`config.mk`:
```
export PLATFORM = ihp-sg13g2
export DESIGN_NAME = adc_sample_packer
export DESIGN_NICKNAME = d
export VERILOG_FILES = /design/src/rtl/adc_sample_packer.sv
export SDC_FILE = /design/constraint.sdc
export NUM_CORES = 1
export LEC_CHECK = 0
export ABC_AREA = 1
export BUFFER_PORTS_ARGS = -buffer_cell sg13g2_buf_2
export CAP_MARGIN = 20
export CORE_MARGIN = 25
export CORE_UTILIZATION = 60
export CTS_BUF_LIST = sg13g2_buf_4 sg13g2_buf_8 sg13g2_buf_16
export DETAILED_ROUTE_END_ITERATION = 12
export PLACE_DENSITY = 0.94
export SLEW_MARGIN = 25
export SYNTH_ARGS = -nofsm -noshare
export SYNTH_HDL_FRONTEND = slang
export SYNTH_SLANG_ARGS = --single-unit
```
`constraint.sdc`:
```
create_clock -name adc_sampleclk -period 11.6 [get_ports adc_sampleclk]
set_clock_uncertainty 0.05 [all_clocks]
set_input_delay 2.32 -clock adc_sampleclk [delete_from_list [all_inputs] [get_ports adc_sampleclk]]
set_output_delay 2.32 -clock adc_sampleclk [all_outputs]
set_load 0.01 [all_outputs]
```
`src/rtl/adc_sample_packer.sv`:
```
`default_nettype none
// ============================================================================
// Module   : adc_sample_packer
// Purpose  : ADC capture front end. Decimates the incoming sample stream,
//            counts accepted samples and packs SPW = (WORD_W-2)/SAMPLE_W
//            samples plus out-of-range / trigger status into one FIFO word.
//            Owns the capture stop decision (count reached or FIFO overflow).
// Ports    : adc_sampleclk      - sample clock, rising edge
//            reset_i            - asynchronous active-high reset
//            capture_go_i       - level: 1 arm/run, 0 abort / return to IDLE
//            max_samples_i      - accepted-sample limit (latched at start)
//            decimate_i         - keep 1 of (decimate_i+1) (latched at start)
//            adc_data_i         - ADC sample
//            adc_or_i           - out-of-range flag for this sample
//            adc_trig_status_i  - trigger status for this sample
//            fifo_full_i        - sample FIFO full
//            fifo_din_o         - packed word
//            fifo_wr_en_o       - one-cycle write strobe
//            capture_stop_o     - capture finished (DONE)
//            samples_o          - accepted-sample count
//            overflow_o         - sticky: word dropped because FIFO was full
// Config   : ADC_PACKER_FLUSH_EN - when defined, a partial word is written
//            when the sample count is reached; otherwise it is discarded.
// Revision : 1.0 - initial release
// ============================================================================
module adc_sample_packer #(
    parameter int SAMPLE_W = 10,
    parameter int WORD_W   = 32,
    parameter int CNT_W    = 32,
    parameter int DEC_W    = 16
) (
    input  logic                adc_sampleclk,
    input  logic                reset_i,
    input  logic                capture_go_i,
    input  logic [CNT_W-1:0]    max_samples_i,
    input  logic [DEC_W-1:0]    decimate_i,
    input  logic [SAMPLE_W-1:0] adc_data_i,
    input  logic                adc_or_i,
    input  logic                adc_trig_status_i,
    input  logic                fifo_full_i,
    output logic [WORD_W-1:0]   fifo_din_o,
    output logic                fifo_wr_en_o,
    output logic                capture_stop_o,
    output logic [CNT_W-1:0]    samples_o,
    output logic                overflow_o
);

    localparam int SPW    = (WORD_W - 2) / SAMPLE_W;
    localparam int LANE_W = (SPW > 1) ? $clog2(SPW) : 1;
    localparam int PACK_W = SPW * SAMPLE_W;

`ifdef ADC_PACKER_FLUSH_EN
    localparam logic FLUSH_EN = 1'b1;
`else
    localparam logic FLUSH_EN = 1'b0;
`endif

    localparam logic [1:0] S_IDLE    = 2'd0;
    localparam logic [1:0] S_CAPTURE = 2'd1;
    localparam logic [1:0] S_DONE    = 2'd2;

    logic [1:0]        state_q, state_d;
    logic [CNT_W-1:0]  max_q, max_d;
    logic [DEC_W-1:0]  dec_q, dec_d;
    logic [DEC_W-1:0]  dec_cnt_q, dec_cnt_d;
    logic [LANE_W-1:0] lane_q, lane_d;
    logic [PACK_W-1:0] word_q, word_d;
    logic              or_acc_q, or_acc_d;
    logic [CNT_W-1:0]  samples_q, samples_d;
    logic              overflow_q, overflow_d;
    logic [WORD_W-1:0] fifo_din_q, fifo_din_d;
    logic              fifo_wr_en_q, fifo_wr_en_d;

    logic              start;
    logic              accept;
    logic              last_lane;
    logic              count_hit;
    logic              emit;
    logic              drop;
    logic [CNT_W-1:0]  samples_inc;
    logic [PACK_W-1:0] merged_word;
    logic [WORD_W-1:0] packed_word;

    // ------------------------------------------------------------------
    // Sample acceptance and word assembly
    // ------------------------------------------------------------------
    always_comb begin
        start       = (state_q == S_IDLE) && capture_go_i;
        // Aborting (capture_go_i low) takes priority: no sample is taken
        // in the cycle the capture is dropped.
        accept      = (state_q == S_CAPTURE) && capture_go_i && (dec_cnt_q == '0);
        samples_inc = samples_q + CNT_W'(1);
        last_lane   = (lane_q == LANE_W'(SPW - 1));
        count_hit   = (samples_inc == max_q);
        // A word leaves either when its last lane fills or, with flushing,
        // when the final sample lands in a partially filled word.
        emit        = accept && (last_lane || (count_hit && FLUSH_EN));
        drop        = emit && fifo_full_i;

        merged_word = word_q;
        for (int l = 0; l < SPW; l++) begin
            if (lane_q == LANE_W'(l)) begin
                merged_word[l*SAMPLE_W +: SAMPLE_W] = adc_data_i;
            end
        end

        // Unused bits between the lanes and the status bits stay zero.
        packed_word             = '0;
        packed_word[PACK_W-1:0] = merged_word;
        packed_word[WORD_W-1]   = or_acc_q | adc_or_i;
        packed_word[WORD_W-2]   = adc_trig_status_i;
    end

    always_comb begin
        max_d        = max_q;
        dec_d        = dec_q;
        dec_cnt_d    = dec_cnt_q;
        lane_d       = lane_q;
        word_d       = word_q;
        or_acc_d     = or_acc_q;
        samples_d    = samples_q;
        overflow_d   = overflow_q;
        fifo_din_d   = fifo_din_q;
        fifo_wr_en_d = 1'b0;

        if (start) begin
            max_d      = max_samples_i;
            dec_d      = decimate_i;
            dec_cnt_d  = '0;
            lane_d     = '0;
            word_d     = '0;
            or_acc_d   = 1'b0;
            samples_d  = '0;
            overflow_d = 1'b0;
        end else if ((state_q == S_CAPTURE) && capture_go_i) begin
            dec_cnt_d = (dec_cnt_q == dec_q) ? '0 : dec_cnt_q + DEC_W'(1);
            if (accept) begin
                samples_d = samples_inc;
                if (emit) begin
                    lane_d   = '0;
                    word_d   = '0;
                    or_acc_d = 1'b0;
                    if (fifo_full_i) begin
                        overflow_d = 1'b1;
                    end else begin
                        fifo_din_d   = packed_word;
                        fifo_wr_en_d = 1'b1;
                    end
                end else begin
                    lane_d   = lane_q + LANE_W'(1);
                    word_d   = merged_word;
                    or_acc_d = or_acc_q | adc_or_i;
                end
            end
        end
    end

    always_ff @(posedge adc_sampleclk or posedge reset_i) begin
        if (reset_i) begin
            max_q        <= '0;
            dec_q        <= '0;
            dec_cnt_q    <= '0;
            lane_q       <= '0;
            word_q       <= '0;
            or_acc_q     <= 1'b0;
            samples_q    <= '0;
            overflow_q   <= 1'b0;
            fifo_din_q   <= '0;
            fifo_wr_en_q <= 1'b0;
        end else begin
            max_q        <= max_d;
            dec_q        <= dec_d;
            dec_cnt_q    <= dec_cnt_d;
            lane_q       <= lane_d;
            word_q       <= word_d;
            or_acc_q     <= or_acc_d;
            samples_q    <= samples_d;
            overflow_q   <= overflow_d;
            fifo_din_q   <= fifo_din_d;
            fifo_wr_en_q <= fifo_wr_en_d;
        end
    end

    // ------------------------------------------------------------------
    // Capture FSM: state register / next state / outputs
    // ------------------------------------------------------------------
    always_ff @(posedge adc_sampleclk or posedge reset_i) begin
        if (reset_i) begin
            state_q <= S_IDLE;
        end else begin
            state_q <= state_d;
        end
    end

    always_comb begin
        state_d = state_q;
        case (state_q)
            S_IDLE: begin
                if (capture_go_i) begin
                    state_d = (max_samples_i == '0) ? S_DONE : S_CAPTURE;
                end
            end
            S_CAPTURE: begin
                if (!capture_go_i) begin
                    state_d = S_IDLE;
                end else if (drop || (accept && count_hit)) begin
                    state_d = S_DONE;
                end
            end
            S_DONE: begin
                if (!capture_go_i) begin
                    state_d = S_IDLE;
                end
            end
            default: state_d = S_IDLE;
        endcase
    end

    always_comb begin
        capture_stop_o = (state_q == S_DONE);
    end

    assign fifo_din_o   = fifo_din_q;
    assign fifo_wr_en_o = fifo_wr_en_q;
    assign samples_o    = samples_q;
    assign overflow_o   = overflow_q;

endmodule
`default_nettype wire

```
# ---- Yosys cells after proc, flatten, opt, wreduce, memory -nomap -nowiden
# Index checks and enable logic that the tools add are counted.
dict set report totals {
  input_bits 64
  out_inout_bits 67
  elab_cells 82
  reg_bits 165
}
dict set report op_classes {
  n_addsub 3
  muxes 37
  reduce_logical 19
  bitwise 3
  eq_ne 9
}
# op n
set ops {}
lappend ops {{$mux 30} 4}
lappend ops {{$mux 32} 3}
lappend ops {{$mux 16} 3}
lappend ops {{$add 32x1->32 const B} 1}
lappend ops {{$eq 32x32->1} 1}
lappend ops {{$logic_not 32->1} 1}
lappend ops {{$mux 10} 3}
lappend ops {{$mux 2} 9}
lappend ops {{$add 16x1->16 const B} 1}
lappend ops {{$eq 16x16->1} 1}
lappend ops {{$logic_not 16->1} 1}
lappend ops {{$mux 1} 14}
lappend ops {{$reduce_bool 2->1} 4}
lappend ops {{$logic_and 1x1->1} 6}
lappend ops {{$pmux 2 s3} 1}
lappend ops {{$reduce_and 5->1} 1}
lappend ops {{$eq 2x1->1 const B} 2}
lappend ops {{$eq 2x2->1 const B} 2}
lappend ops {{$logic_not 2->1} 2}
lappend ops {{$ne 2x2->1 const B} 2}
lappend ops {{$reduce_and 4->1} 1}
lappend ops {{$ne 3x2->1 const B} 1}
lappend ops {{$reduce_and 3->1} 1}
lappend ops {{$add 2x1->2 const B} 1}
lappend ops {{4 further kinds} 5}

# ---- Longest topological paths before layout
# Gate-level depths: netlist of the first run.
dict set report depth {
  word_depth 9
  depth_mapped 24
  ltp_nobuf 23
}

# ---- Least setup slack after synthesis of the first run
# No wires, ideal clock.
dict set report synth_path {
  kind {input to register}
  from {input port capture_go_i}
  to {register state_q[1]}
  setup_ns 0.117
  required_ns 11.433
  path_buffers 1
  arrival_time_ns 4.044
  slack_ns 7.389
  path_stages 23
  path_cell_list {inv_1 nor2_1 inv_1 nor2_1 nand3_1 buf_1 nor2_1 nand3_1 nor2_1 nand2_1 nor3_1 nand2_1 nor3_1 nand3_1 nor2_1 nand3_1 nor2_1 nand3_1 nor3_2 nand2_2 nand2_2 nand3_1 nand2_1}
}
dict set report synth_via {
  elab_chain_cells 7
  elab_cells_between_ends 12
  classes_between {eq/ne: 3; mux: 2; reduce/logical: 7}
}
# element line
set synth_lines {}
lappend synth_lines {{start, declared} 34} ;# input logic capture_go_i,
lappend synth_lines {{$logic_and 1x1->1 (2 in a row)} 91} ;# accept = (state_q == S_CAPTURE) && capture_go_i && (dec_cnt_q == '0);
lappend synth_lines {{$logic_and 1x1->1} 97} ;# emit = accept && (last_lane || (count_hit && FLUSH_EN));
lappend synth_lines {{$logic_and 1x1->1} 98} ;# drop = emit && fifo_full_i;
lappend synth_lines {{$logic_or 1x1->1} 206} ;# end else if (drop || (accept && count_hit)) begin
lappend synth_lines {{$ne 3x2->1 (no source line)} --}
lappend synth_lines {{$reduce_and 3->1 (no source line)} --}
lappend synth_lines {{end signal, assigned} 191} ;# state_q <= state_d;
lappend synth_lines {{end, declared} 62} ;# logic [1:0] state_q, state_d;
# Parallel ways exist; a longest one is shown, timed or not.
# A chain may end at the register's enable or synchronous reset.

# ---- Worst setup path after layout of the first run
# Ends and elaborated chain as after synthesis.

==> flow_metrics.py, run 1 <==
metrics = {
    "status": {
        "status": "complete, but fails checks",
        "failed_checks": "max-fanout violations",
    },
    "detailed_routing": {
        "drt_first_iter_violations": 566,
        "routed_wl_um": 31600,
        "dr.pass1.iters": 4,
        "viasPerCell": 6.28,
        "route.detailed.drc": 0,
        "drtAntennaViolNets": 0,
        "routedWlPerCell_um": 28.4,
        "vias": 6986,
    },
    "worst_setup_path": {
        "r2r-end": "state_q[1]$_DFFE_PP0P_",
        "cp_cell_sequence": "buf_2 > inv_1 > nor2_1 > inv_1 > nor2_1 > nand3_1 > nor2_1 > nand3_1 > nor2_1 > nand2_1 > nor3_1 > nand2_1 > nor3_1 > nand3_1 > nor2_1 > nand3_1 > nor2_1 > nand3_1 > nor3_2 > nand2_2 > nand2_2 > nand3_1 > nand2_1",
        "r2r_cells": 21,
        "cp.arrival_ns": 4.88,
        "r2r_slack_ns": 8.40,
        "path_max_fanout": 7,
        "worstSetupPathType": "in2reg",
        "crit_start": "capture_go_i",
        "crit_slowest_cell": "nand3_1",
        "critPathMaxStageDelay_ns": 0.31,
        "reg2reg_from": "samples_o[0]$_DFFE_PP0P_",
        "crit_end": "state_q[1]$_DFFE_PP0P_",
        "worst_ep_required_time_ns": 11.80,
        "start_kind": "input port",
        "cp-end-kind": "flop",
    },
    "floorplanning": {
        "die-width_um": 206,
        "start_util_pct": 62.3,
        "rows": 40,
        "die_h_um": 206,
        "die-area_mm2": 0.0425,
        "fp.coreArea_mm2": 0.0235,
        "ios": 131,
        "n_tap_cell": 0,
    },
    "pwr": {
        "pwr-share-seq_pct": 51.7,
        "power.total_mw": 1.99,
        "p_switching_uw": 457,
        "clkPwrFrac_pct": 29.9,
        "ir_drop_mv": 1.97,
        "internal_power_mw": 1.53,
        "p_sw_share_pct": 23.0,
        "combinationalPowerShare_pct": 18.4,
        "powerDensity_mw_per_mm2": 113,
        "leakage_nw": 511,
    },
    "timing": {
        "rsz0062_at_grt": "no",
        "drv_slew": 0,
        "setup_viol": 0,
        "tns_ns": 0,
        "fmax_mhz": 214,
        "hold_violations": 0,
        "post-route-min-period_ns": 4.68,
        "fin_crit_sh_pct": 40.4,
        "tightest_slew_ns": 0.411,
        "slew_headroom_pct": 83.6,
        "fanout_violations": 1,
    },
    "clocking": {
        "path_clk_slew_ns": 0.03,
        "clk_latency_ns": 0.37,
        "cts.sinks": 165,
        "clockBufferDepth": 3,
        "ctsResizeCount": 0,
        "clockRootBuffer": "buf_8",
        "cts_hold_buf": 0,
        "cts_setup_buffers": 0,
        "cts_tree": "built",
        "htreeDepth": 5,
        "cts_made_buffers": 49,
    },
    "global_route": {
        "grt_use_metal2_pct": 24.9,
        "grt_max_degree": 17,
        "grt_use_total_pct": 9.89,
        "grt_pass1_wl_um": 48400,
        "metal4_usage_pct": 0.271,
        "grt_antenna_before_repair": 0,
        "grt_overflow": 0,
        "grt_pass1_vias": 6954,
        "top_usage_layer": "Metal2",
        "grt_use_metal3_pct": 15.5,
    },
    "finish": {
        "syn_to_final_growth_pct": 19.8,
        "drive_gt1_share_pct": 17.8,
        "fillers": 952,
        "layout.nets": 1174,
        "n_antenna_cell": 0,
    },
    "synth": {
        "synthCells": 898,
        "yosysSeqAreaShare_pct": 55.2,
        "synth_cell_types": 27,
        "syn_area_mm2": 0.0146,
        "synth_seq_cells": 165,
        "synthTopCellsByArea": "dfrbpq_1 (55%), nand2_1 (9.7%), o21ai_1 (7.2%), mux2_1 (4.6%), nor2_1 (3.5%)",
        "syn_nets": 962,
        "synth_top_cell_area_share_pct": 55.2,
        "yosysWarnings": 1,
        "avgSynthCellArea_um2": 16.3,
        "yosysTopAreaCell": "dfrbpq_1",
    },
    "placement": {
        "dp_hpwl_um": 23700,
        "io_buffers": 130,
        "gp_routability_congestion": 0.573,
    },
    "min_path": {
        "hp-class": "reg2reg",
    },
    "run": {
        "maxCapViolations": 0,
    },
}
==> worst min path at each step <==
stage / from / end / slack [ns] / depth (start not counted)
6_report: word_q[26]$_DFFE_PP0P_ / word_q[26]$_DFFE_PP0P_ / 0.23 / 2
5_1_grt: word_q[26]$_DFFE_PP0P_ / word_q[26]$_DFFE_PP0P_ / 0.24 / 2
4_1_cts: word_q[26]$_DFFE_PP0P_ / word_q[26]$_DFFE_PP0P_ / 0.23 / 2
3_5_place_dp: word_q[26]$_DFFE_PP0P_ / word_q[26]$_DFFE_PP0P_ / 0.22 / 2
3_3_place_gp: word_q[23]$_DFFE_PP0P_ / word_q[23]$_DFFE_PP0P_ / 0.22 / 2
2_1_floorplan: word_q[20]$_DFFE_PP0P_ / word_q[20]$_DFFE_PP0P_ / 0.20 / 2
==> sequential cells by signal, summed over array words and instances (netlist names) <==
name,count
lane_q,2
dec_cnt_q,16
word_q,30
max_q,32
fifo_din_o,32
state_q,2
or_acc_q,1
fifo_wr_en_o,1
dec_q,16
overflow_o,1
samples_o,32
==> logic make-up (layout without fill, tap and decap cells) <==
kind of cell,after synthesis,after routing,share of synthesized area [%]
xor+xnor,48,48,4.76
buf+inv,130,345,5.49
flops,165,165,55.2
compound gates,147,147,9.23
mux,37,37,4.59
simple gates,371,371,20.7
==> worst max-delay path: cells and delay by family <==
kind | cells | cell delay, ns
buffers and inverters | 3 | 0.30
and+or+nand+nor | 20 | 2.27
==> placed cells by master (no fill, tap or decap), types with 2 or more instances in the layout <==
cell and n:
a21oi_1 26, a221oi_1 2, a22oi_1 2, buf_1 67
buf_16 16, buf_2 130, buf_8 33, dfrbpq_1 165
inv_1 99, mux2_1 37, nand2_1 195, nand2_2 7
nand2b_1 7, nand3_1 30, nand3b_1 2, nand4_1 15
nor2_1 71, nor2_2 2, nor3_1 15, nor3_2 10
nor4_1 14, o21ai_1 116, xnor2_1 25, xor2_1 23
==> cell type report <==
class,instances,area (um2),share of cell area [%]
inverters,94,512,2.92
multi-input cells,603,5750,32.8
clock inverters,5,27.2,0.155
repair buffers,197,1670,9.49
flip-flops and latches,165,8080,46.1
clock buffers,49,1500,8.57
==> Yosys cell counts, drive strengths merged <==
master    n
nand3    30
a21o      1
inv      94
nand3b    2
nand2b    7
and2      1
xnor2    25
buf      36
nand4    15
or2       1
nor4     14
o21ai   116
nor2     73
xor2     23
a21oi    26
nor2b     1
mux2     37
a22oi     2
nand2   202
a221oi    2
nor3     25
dfrbpq  165
==> layer usage <==
metal   share of wire, %  up-vias  wire length [um]
Metal1                 -     3501                 -
Metal2                51     3212             16200
Metal3                44      273             13800
Metal4               4.7        0              1500
Metal5                 0        -                 0
==> power groups by stage <==
stage                     Combinational (mW)  Clock, mW  Sequential [mW]
after detailed placement               0.355          0             1.03
final                                  0.366      0.595             1.03
after global routing                   0.404      0.623             1.04
after CTS                              0.364      0.596             1.03
after global placement                 0.341          0             1.03
after floorplan                        0.247          0             1.03
==> stage by stage <==
| step | instances | hold slack (ns) | worst slack, ns | instance area, um2 | utilization, % |
|---|---|---|---|---|---|
| detailed placement | 1059 | 0.223 | 6.68 | 16000 | 68.1 |
| floorplan | 898 | 0.205 | 6.22 | 14600 | - |
| finish | 1113 | 0.232 | 6.92 | 17500 | 74.6 |
| CTS | 1113 | 0.232 | 6.95 | 17500 | 74.6 |
| global route | 1113 | 0.245 | 6.67 | 17500 | 74.6 |
| global placement | 1059 | 0.216 | 6.94 | 16000 | 68.1 |
No activity file was read; power rests on OpenSTA's default activity.
==> inputs of run 2 (changes only) <==
--- a/config.mk
+++ b/config.mk
@@ -9,10 +9,10 @@
 export BUFFER_PORTS_ARGS = -buffer_cell sg13g2_buf_2
 export CAP_MARGIN = 20
 export CORE_MARGIN = 25
-export CORE_UTILIZATION = 60
+export CORE_UTILIZATION = 57
 export CTS_BUF_LIST = sg13g2_buf_4 sg13g2_buf_8 sg13g2_buf_16
 export DETAILED_ROUTE_END_ITERATION = 12
-export PLACE_DENSITY = 0.94
+export PLACE_DENSITY = 0.9
 export SLEW_MARGIN = 25
 export SYNTH_ARGS = -nofsm -noshare
 export SYNTH_HDL_FRONTEND = slang
==> constraint.sdc (replaced) <==
create_clock -name adc_sampleclk -period 4.8 [get_ports adc_sampleclk]
set_clock_uncertainty 0.05 [all_clocks]
set_input_delay 0.96 -clock adc_sampleclk [delete_from_list [all_inputs] [get_ports adc_sampleclk]]
set_output_delay 0.96 -clock adc_sampleclk [all_outputs]
set_load 0.01 [all_outputs]
==> run 2 against run 1 <==
  * Highest routed layer is now Metal5
  * Largest power group unchanged
  * The run still ends with max-fanout violations unresolved
  * Critical path depth stayed put
  * Clock power is 140% higher
  * Core utilization is 5.2 points lower
==> flow_metrics.py, run 2 (synthesis results as in run 1) <==
metrics = {
    "floorplanning": {
        "fp.coreArea_mm2": 0.0253,
        "ios": 131,
        "start_util_pct": 57.9,
        "die_h_um": 210,
        "rows": 42,
        "n_tap_cell": 0,
        "die-area_mm2": 0.0442,
        "die-width_um": 210,
    },
    "finish": {
        "layout.cells.most_common": "nand2_1",
        "n_antenna_cell": 0,
        "syn_to_final_growth_pct": 19.9,
        "layout.nets": 1175,
        "post-route-cell-area_mm2": 0.0176,
        "multiInputGateArea_mm2": 0.00575,
        "fillers": 1119,
        "final-seq-area_mm2": 0.00808,
        "drive_gt1_share_pct": 17.8,
        "most-common-layout-cells": "nand2_1 (195), dfrbpq_1 (165), buf_2 (130)",
        "fin_util_pct": 69.4,
    },
    "global_route": {
        "grt_pass1_wl_um": 46600,
        "metal4_usage_pct": 0.402,
        "grt_antenna_before_repair": 0,
        "top_usage_layer": "Metal2",
        "grt_use_total_pct": 8.99,
        "grt_use_metal2_pct": 22.2,
        "grt_use_metal3_pct": 14.2,
        "grt_max_degree": 17,
        "grt_overflow": 0,
        "grt_pass1_vias": 6957,
    },
    "placement": {
        "pre_cts_ws_ns": 1.33,
        "dp_hpwl_um": 23200,
        "gp_routability_congestion": 0.540,
        "placed_cell_area_mm2": 0.0160,
        "io_buffers": 130,
    },
    "worst_setup_path": {
        "worstSetupPathType": "in2reg",
        "cp.arrival_ns": 3.39,
        "crit_slowest_cell": "nand3_1",
        "cp_cell_sequence": "buf_2 > inv_1 > nor2_1 > inv_1 > nor2_1 > nand3_1 > nor2_1 > nand3_1 > nor2_1 > nand2_1 > nor3_1 > nand2_1 > nor3_1 > nand3_1 > nor2_1 > nand3_1 > nor2_1 > nand3_1 > nor3_2 > nand2_2 > nand2_2 > nand3_1 > nand2_1",
        "worst_ep_required_time_ns": 4.99,
        "start_kind": "input port",
        "critPathMaxStageDelay_ns": 0.25,
        "crit_family": "simple AND/OR/NAND/NOR gates",
        "path_max_fanout": 7,
        "cp-end-kind": "flop",
        "path_buf_inv": 3,
    },
    "pwr": {
        "internal_power_mw": 3.70,
        "p_switching_mw": 1.09,
        "combinationalPowerShare_pct": 18.1,
        "leakage_nw": 614,
        "clkPwrFrac_pct": 30.0,
        "p_sw_share_pct": 22.7,
        "ir_drop_mv": 4.73,
        "pwr-share-seq_pct": 51.9,
        "powerDensity_mw_per_mm2": 273,
    },
    "clocking": {
        "cts_made_buffers": 49,
        "cts_tree": "built",
        "htreeDepth": 5,
        "cts_hold_buf": 0,
        "clockRootBuffer": "buf_8",
        "clk_latency_ns": 0.38,
        "ctsResizeCount": 0,
        "cts.sinks": 165,
        "clockBufferDepth": 3,
        "path_clk_slew_ns": 0.02,
        "cts_setup_buffers": 0,
    },
    "detailed_routing": {
        "drt_first_iter_violations": 412,
        "route.detailed.drc": 0,
        "vias": 6882,
        "viasPerCell": 6.18,
        "drtAntennaViolNets": 0,
        "routedWlPerCell_um": 27.0,
        "dr.pass1.iters": 4,
        "routed_wl_um": 30100,
    },
    "timing": {
        "fanout_violations": 1,
        "slew_headroom_pct": 88.1,
        "fin_crit_sh_pct": 66.6,
        "drv_slew": 0,
        "setup_viol": 0,
        "fmax_mhz": 313,
        "hold_violations": 0,
        "rsz0062_at_grt": "no",
        "tightest_slew_ns": 0.297,
        "setup_slack_ns": 1.60,
        "tns_ns": 0,
        "post-route-min-period_ns": 3.20,
    },
    "min_path": {
        "hp-class": "reg2reg",
    },
    "run": {
        "maxCapViolations": 0,
    },
    "status": {
        "failed_checks": "max-fanout violations",
        "status": "complete, but fails checks",
    },
}
run 2: changes by cell type in the layout (fill, tap and decap cells not counted), sizes merged:
cell	change
buf	+1
run 2: stage by stage:
stage	total power [mW]	hold WS [ns]	std cells
detailed placement	3.35	0.216	1060
finish	4.79	0.224	1114
global placement	3.31	0.214	1060
CTS	4.80	0.224	1114
global route	4.99	0.231	1114
floorplan	3.08	0.205	898
run 2: worst reg2reg max path, delay by kind of cell (launching register included):
kind             cells  stage delay (ns)
and+or+nand+nor     20             2.58
DFF                  1             0.26
run 2: final cells by class:
class | count | area share (%)
flip-flops and latches | 165 | 46.1
inverters | 94 | 2.92
multi-input cells | 603 | 32.8
clock buffers | 49 | 8.57
repair buffers | 198 | 9.53
clock inverters | 5 | 0.155
run 2: power by group through the flow:
| stage | logic (mW) | registers, mW | clock network, mW |
|---|---|---|---|
| floorplan | 0.597 | 2.48 | 0 |
| global placement | 0.822 | 2.49 | 0 |
| detailed placement | 0.847 | 2.50 | 0 |
| CTS | 0.866 | 2.49 | 1.45 |
| global route | 0.963 | 2.51 | 1.51 |
| finish | 0.867 | 2.49 | 1.44 |
run 2: path summary, 6_finish.rpt:
kind	from	endpoint	slack, ns	depth (start not counted)
min in group asynchronous	reset_i	dec_cnt_q[4]$_DFFE_PP0P_	0.86	2
worst min-delay path	word_q[20]$_DFFE_PP0P_	word_q[20]$_DFFE_PP0P_	0.22	2
worst min register to register	word_q[20]$_DFFE_PP0P_	word_q[20]$_DFFE_PP0P_	0.22	2
max in group asynchronous	reset_i	word_q[4]$_DFFE_PP0P_	3.03	5
worst max-delay path	capture_go_i	state_q[1]$_DFFE_PP0P_	1.60	23
worst max register to register	samples_o[0]$_DFFE_PP0P_	state_q[1]$_DFFE_PP0P_	1.77	20
run 2: per-layer routing:
| layer | vias to the layer above | share of wire (%) | wire length (um) |
|---|---|---|---|
| Metal3 | 209 | 44 | 13200 |
| Metal1 | 3513 | - | - |
| Metal4 | 7 | 4.4 | 1330 |
| Metal2 | 3153 | 51 | 15400 |
| Metal5 | - | 0.25 | 75 |
==> inputs of run 3 (changes only) <==
==> constraint.sdc (replaced) <==
create_clock -name adc_sampleclk -period 3.13 [get_ports adc_sampleclk]
set_clock_uncertainty 0.05 [all_clocks]
set_input_delay 0.626 -clock adc_sampleclk [delete_from_list [all_inputs] [get_ports adc_sampleclk]]
set_output_delay 0.626 -clock adc_sampleclk [all_outputs]
set_load 0.01 [all_outputs]
==> run 3 against run 2 <==
  * Register-to-register slack worse by 1.5 ns
  * Via count up 1.2%
  * Sequential share of layout area down 0.34 points
  * The run still ends with max-fanout violations unresolved
  * Wire length up 3.1%
  * Critical endpoint unchanged
  * Critical path depth down 1
==> flow_metrics.py, run 3 (synthesis results as in run 1) <==
metrics = {
    "finish": {
        "post-route-cell-area_mm2": 0.0177,
        "most-common-layout-cells": "nand2_1 (195), dfrbpq_1 (165), buf_2 (134)",
        "drive_gt1_share_pct": 18.1,
        "instances_no_fill": 1130,
        "layout.nets": 1191,
        "n_antenna_cell": 0,
        "syn_to_final_growth_pct": 20.8,
        "layout.cells.most_common": "nand2_1",
    },
    "global_route": {
        "grt_overflow": 0,
        "grt_max_degree": 17,
        "grt_antenna_before_repair": 0,
        "grt_use_total_pct": 9.25,
        "grt_pass1_vias": 6909,
        "grt_pass1_wl_um": 47800,
    },
    "detailed_routing": {
        "routed_wl_um": 31000,
        "route.detailed.drc": 0,
        "drt_first_iter_violations": 472,
        "routedWlPerCell_um": 27.4,
        "vias": 6967,
        "dr.pass1.iters": 4,
        "viasPerCell": 6.17,
        "drtAntennaViolNets": 0,
    },
    "clocking": {
        "htreeDepth": 5,
        "cts_made_buffers": 49,
        "clockRootBuffer": "buf_8",
        "clockBufferDepth": 3,
        "cts_tree": "built",
        "clk_latency_ns": 0.38,
        "cts_hold_buf": 0,
        "path_clk_slew_ns": 0.03,
        "cts.sinks": 165,
    },
    "timing": {
        "post-route-min-period_ns": 2.83,
        "fin_crit_sh_pct": 90.3,
        "setup_slack_ns": 0.305,
        "tightest_slew_ns": 0.420,
        "fmax_mhz": 354,
        "setup_viol": 0,
        "slew_headroom_pct": 83.2,
        "hold_violations": 0,
        "fanout_violations": 1,
        "drv_slew": 0,
    },
    "worst_setup_path": {
        "worstSetupPathType": "reg2reg",
        "cp-end-kind": "flop",
        "cp.arrival_ns": 3.02,
        "crit_start": "samples_o[0]$_DFFE_PP0P_",
        "crit_end": "state_q[1]$_DFFE_PP0P_",
        "crit_slowest_cell": "dfrbpq_1",
        "r2r-end": "state_q[1]$_DFFE_PP0P_",
        "r2r_cells": 22,
        "r2r_slack_ns": 0.30,
        "reg2reg_from": "samples_o[0]$_DFFE_PP0P_",
        "critPathMaxStageDelay_ns": 0.28,
        "start_kind": "flop",
        "cp_cell_sequence": "nand2_2 > nor3_2 > nand4_1 > nor3_2 > nand4_1 > buf_2 > nor3_2 > nand4_1 > nor3_2 > nand4_1 > buf_2 > nor3_2 > nand3_1 > nand2_1 > nand2_2 > nand2_2 > nand2_2 > nor3_2 > nand2_2 > nand2_2 > nand3_1 > nand2_1",
        "path_max_fanout": 7,
        "worst_ep_required_time_ns": 3.33,
    },
    "status": {
        "failed_checks": "max-fanout violations",
        "status": "complete, but fails checks",
    },
    "placement": {
        "pre_cts_ws_ns": 0.174,
        "dpl.cell_count": 1068,
        "gp_routability_congestion": 0.525,
        "placed_cell_area_mm2": 0.0161,
        "dp_hpwl_um": 23500,
        "io_buffers": 130,
    },
    "floorplanning": {
        "die-area_mm2": 0.0442,
        "fp.coreArea_mm2": 0.0253,
        "ios": 131,
        "rows": 42,
        "die_h_um": 210,
        "start_util_pct": 57.9,
        "n_tap_cell": 0,
        "die-width_um": 210,
    },
    "min_path": {
        "hp-class": "reg2reg",
    },
    "pwr": {
        "ir_drop_mv": 6.79,
        "leakage_nw": 611,
        "powerDensity_mw_per_mm2": 417,
    },
    "run": {
        "maxCapViolations": 0,
    },
}
run 3: timing repair:
item / CTS / global route
resized for setup: 0 / 1
hold endpoints to repair: 0 / 0
setup buffers: 0 / 8
endpoints found under the setup margin: 0 / 2
run 3: worst min path at each step:
stage	slack (ns)	from	end	cells after the start
floorplan	0.20	word_q[20]$_DFFE_PP0P_	word_q[20]$_DFFE_PP0P_	2
finish	0.23	word_q[26]$_DFFE_PP0P_	word_q[26]$_DFFE_PP0P_	2
CTS	0.23	word_q[26]$_DFFE_PP0P_	word_q[26]$_DFFE_PP0P_	2
detailed placement	0.22	word_q[27]$_DFFE_PP0P_	word_q[27]$_DFFE_PP0P_	2
global route	0.24	overflow_o$_DFFE_PP0P_	overflow_o$_DFFE_PP0P_	2
global placement	0.21	word_q[29]$_DFFE_PP0P_	word_q[29]$_DFFE_PP0P_	2
run 3: final cells by class:
cell class              instances  area (um2)
clock buffers                  49        1500
fillers                      1099        7620
flip-flops and latches        165        8080
inverters                      94         513
multi-input cells             603        5760
clock inverters                 5        27.2
repair buffers                214        1800
run 3: stage by stage:
| step | TNS (ns) | utilization, % | hold WS, ns | power [mW] |
|---|---|---|---|---|
| floorplan | 0 | - | 0.205 | 4.71 |
| global placement | 0 | 63.6 | 0.214 | 5.09 |
| detailed placement | 0 | 63.6 | 0.218 | 5.15 |
| CTS | 0 | 69.6 | 0.228 | 7.38 |
| global route | -0.0494 | 69.9 | 0.244 | 7.67 |
| finish | 0 | 69.9 | 0.226 | 7.38 |
run 3: where the power goes:
part / internal (mW) / switching [mW] / total [mW]
logic: 0.573 / 0.772 / 1.35
clock network: 1.52 / 0.685 / 2.20
registers: 3.60 / 0.231 / 3.83
total: 5.69 / 1.69 / 7.38
run 3: worst max-delay path, delay by kind of cell, from the launching register on:
family	cells	cell delay (ns)
buffers and inverters	2	0.25
flip-flops	1	0.28
AND/OR/NAND/NOR	20	2.12
run 3: metal layers:
layer	vias to the layer above	part of all wire, %	GRT usage [%]	wire length, um
Metal1	3550	-	-	-
Metal2	3198	52	23.4	16200
Metal3	219	44	14.5	13600
Metal4	0	3.7	0.0784	1140
Metal5	-	0	0	0
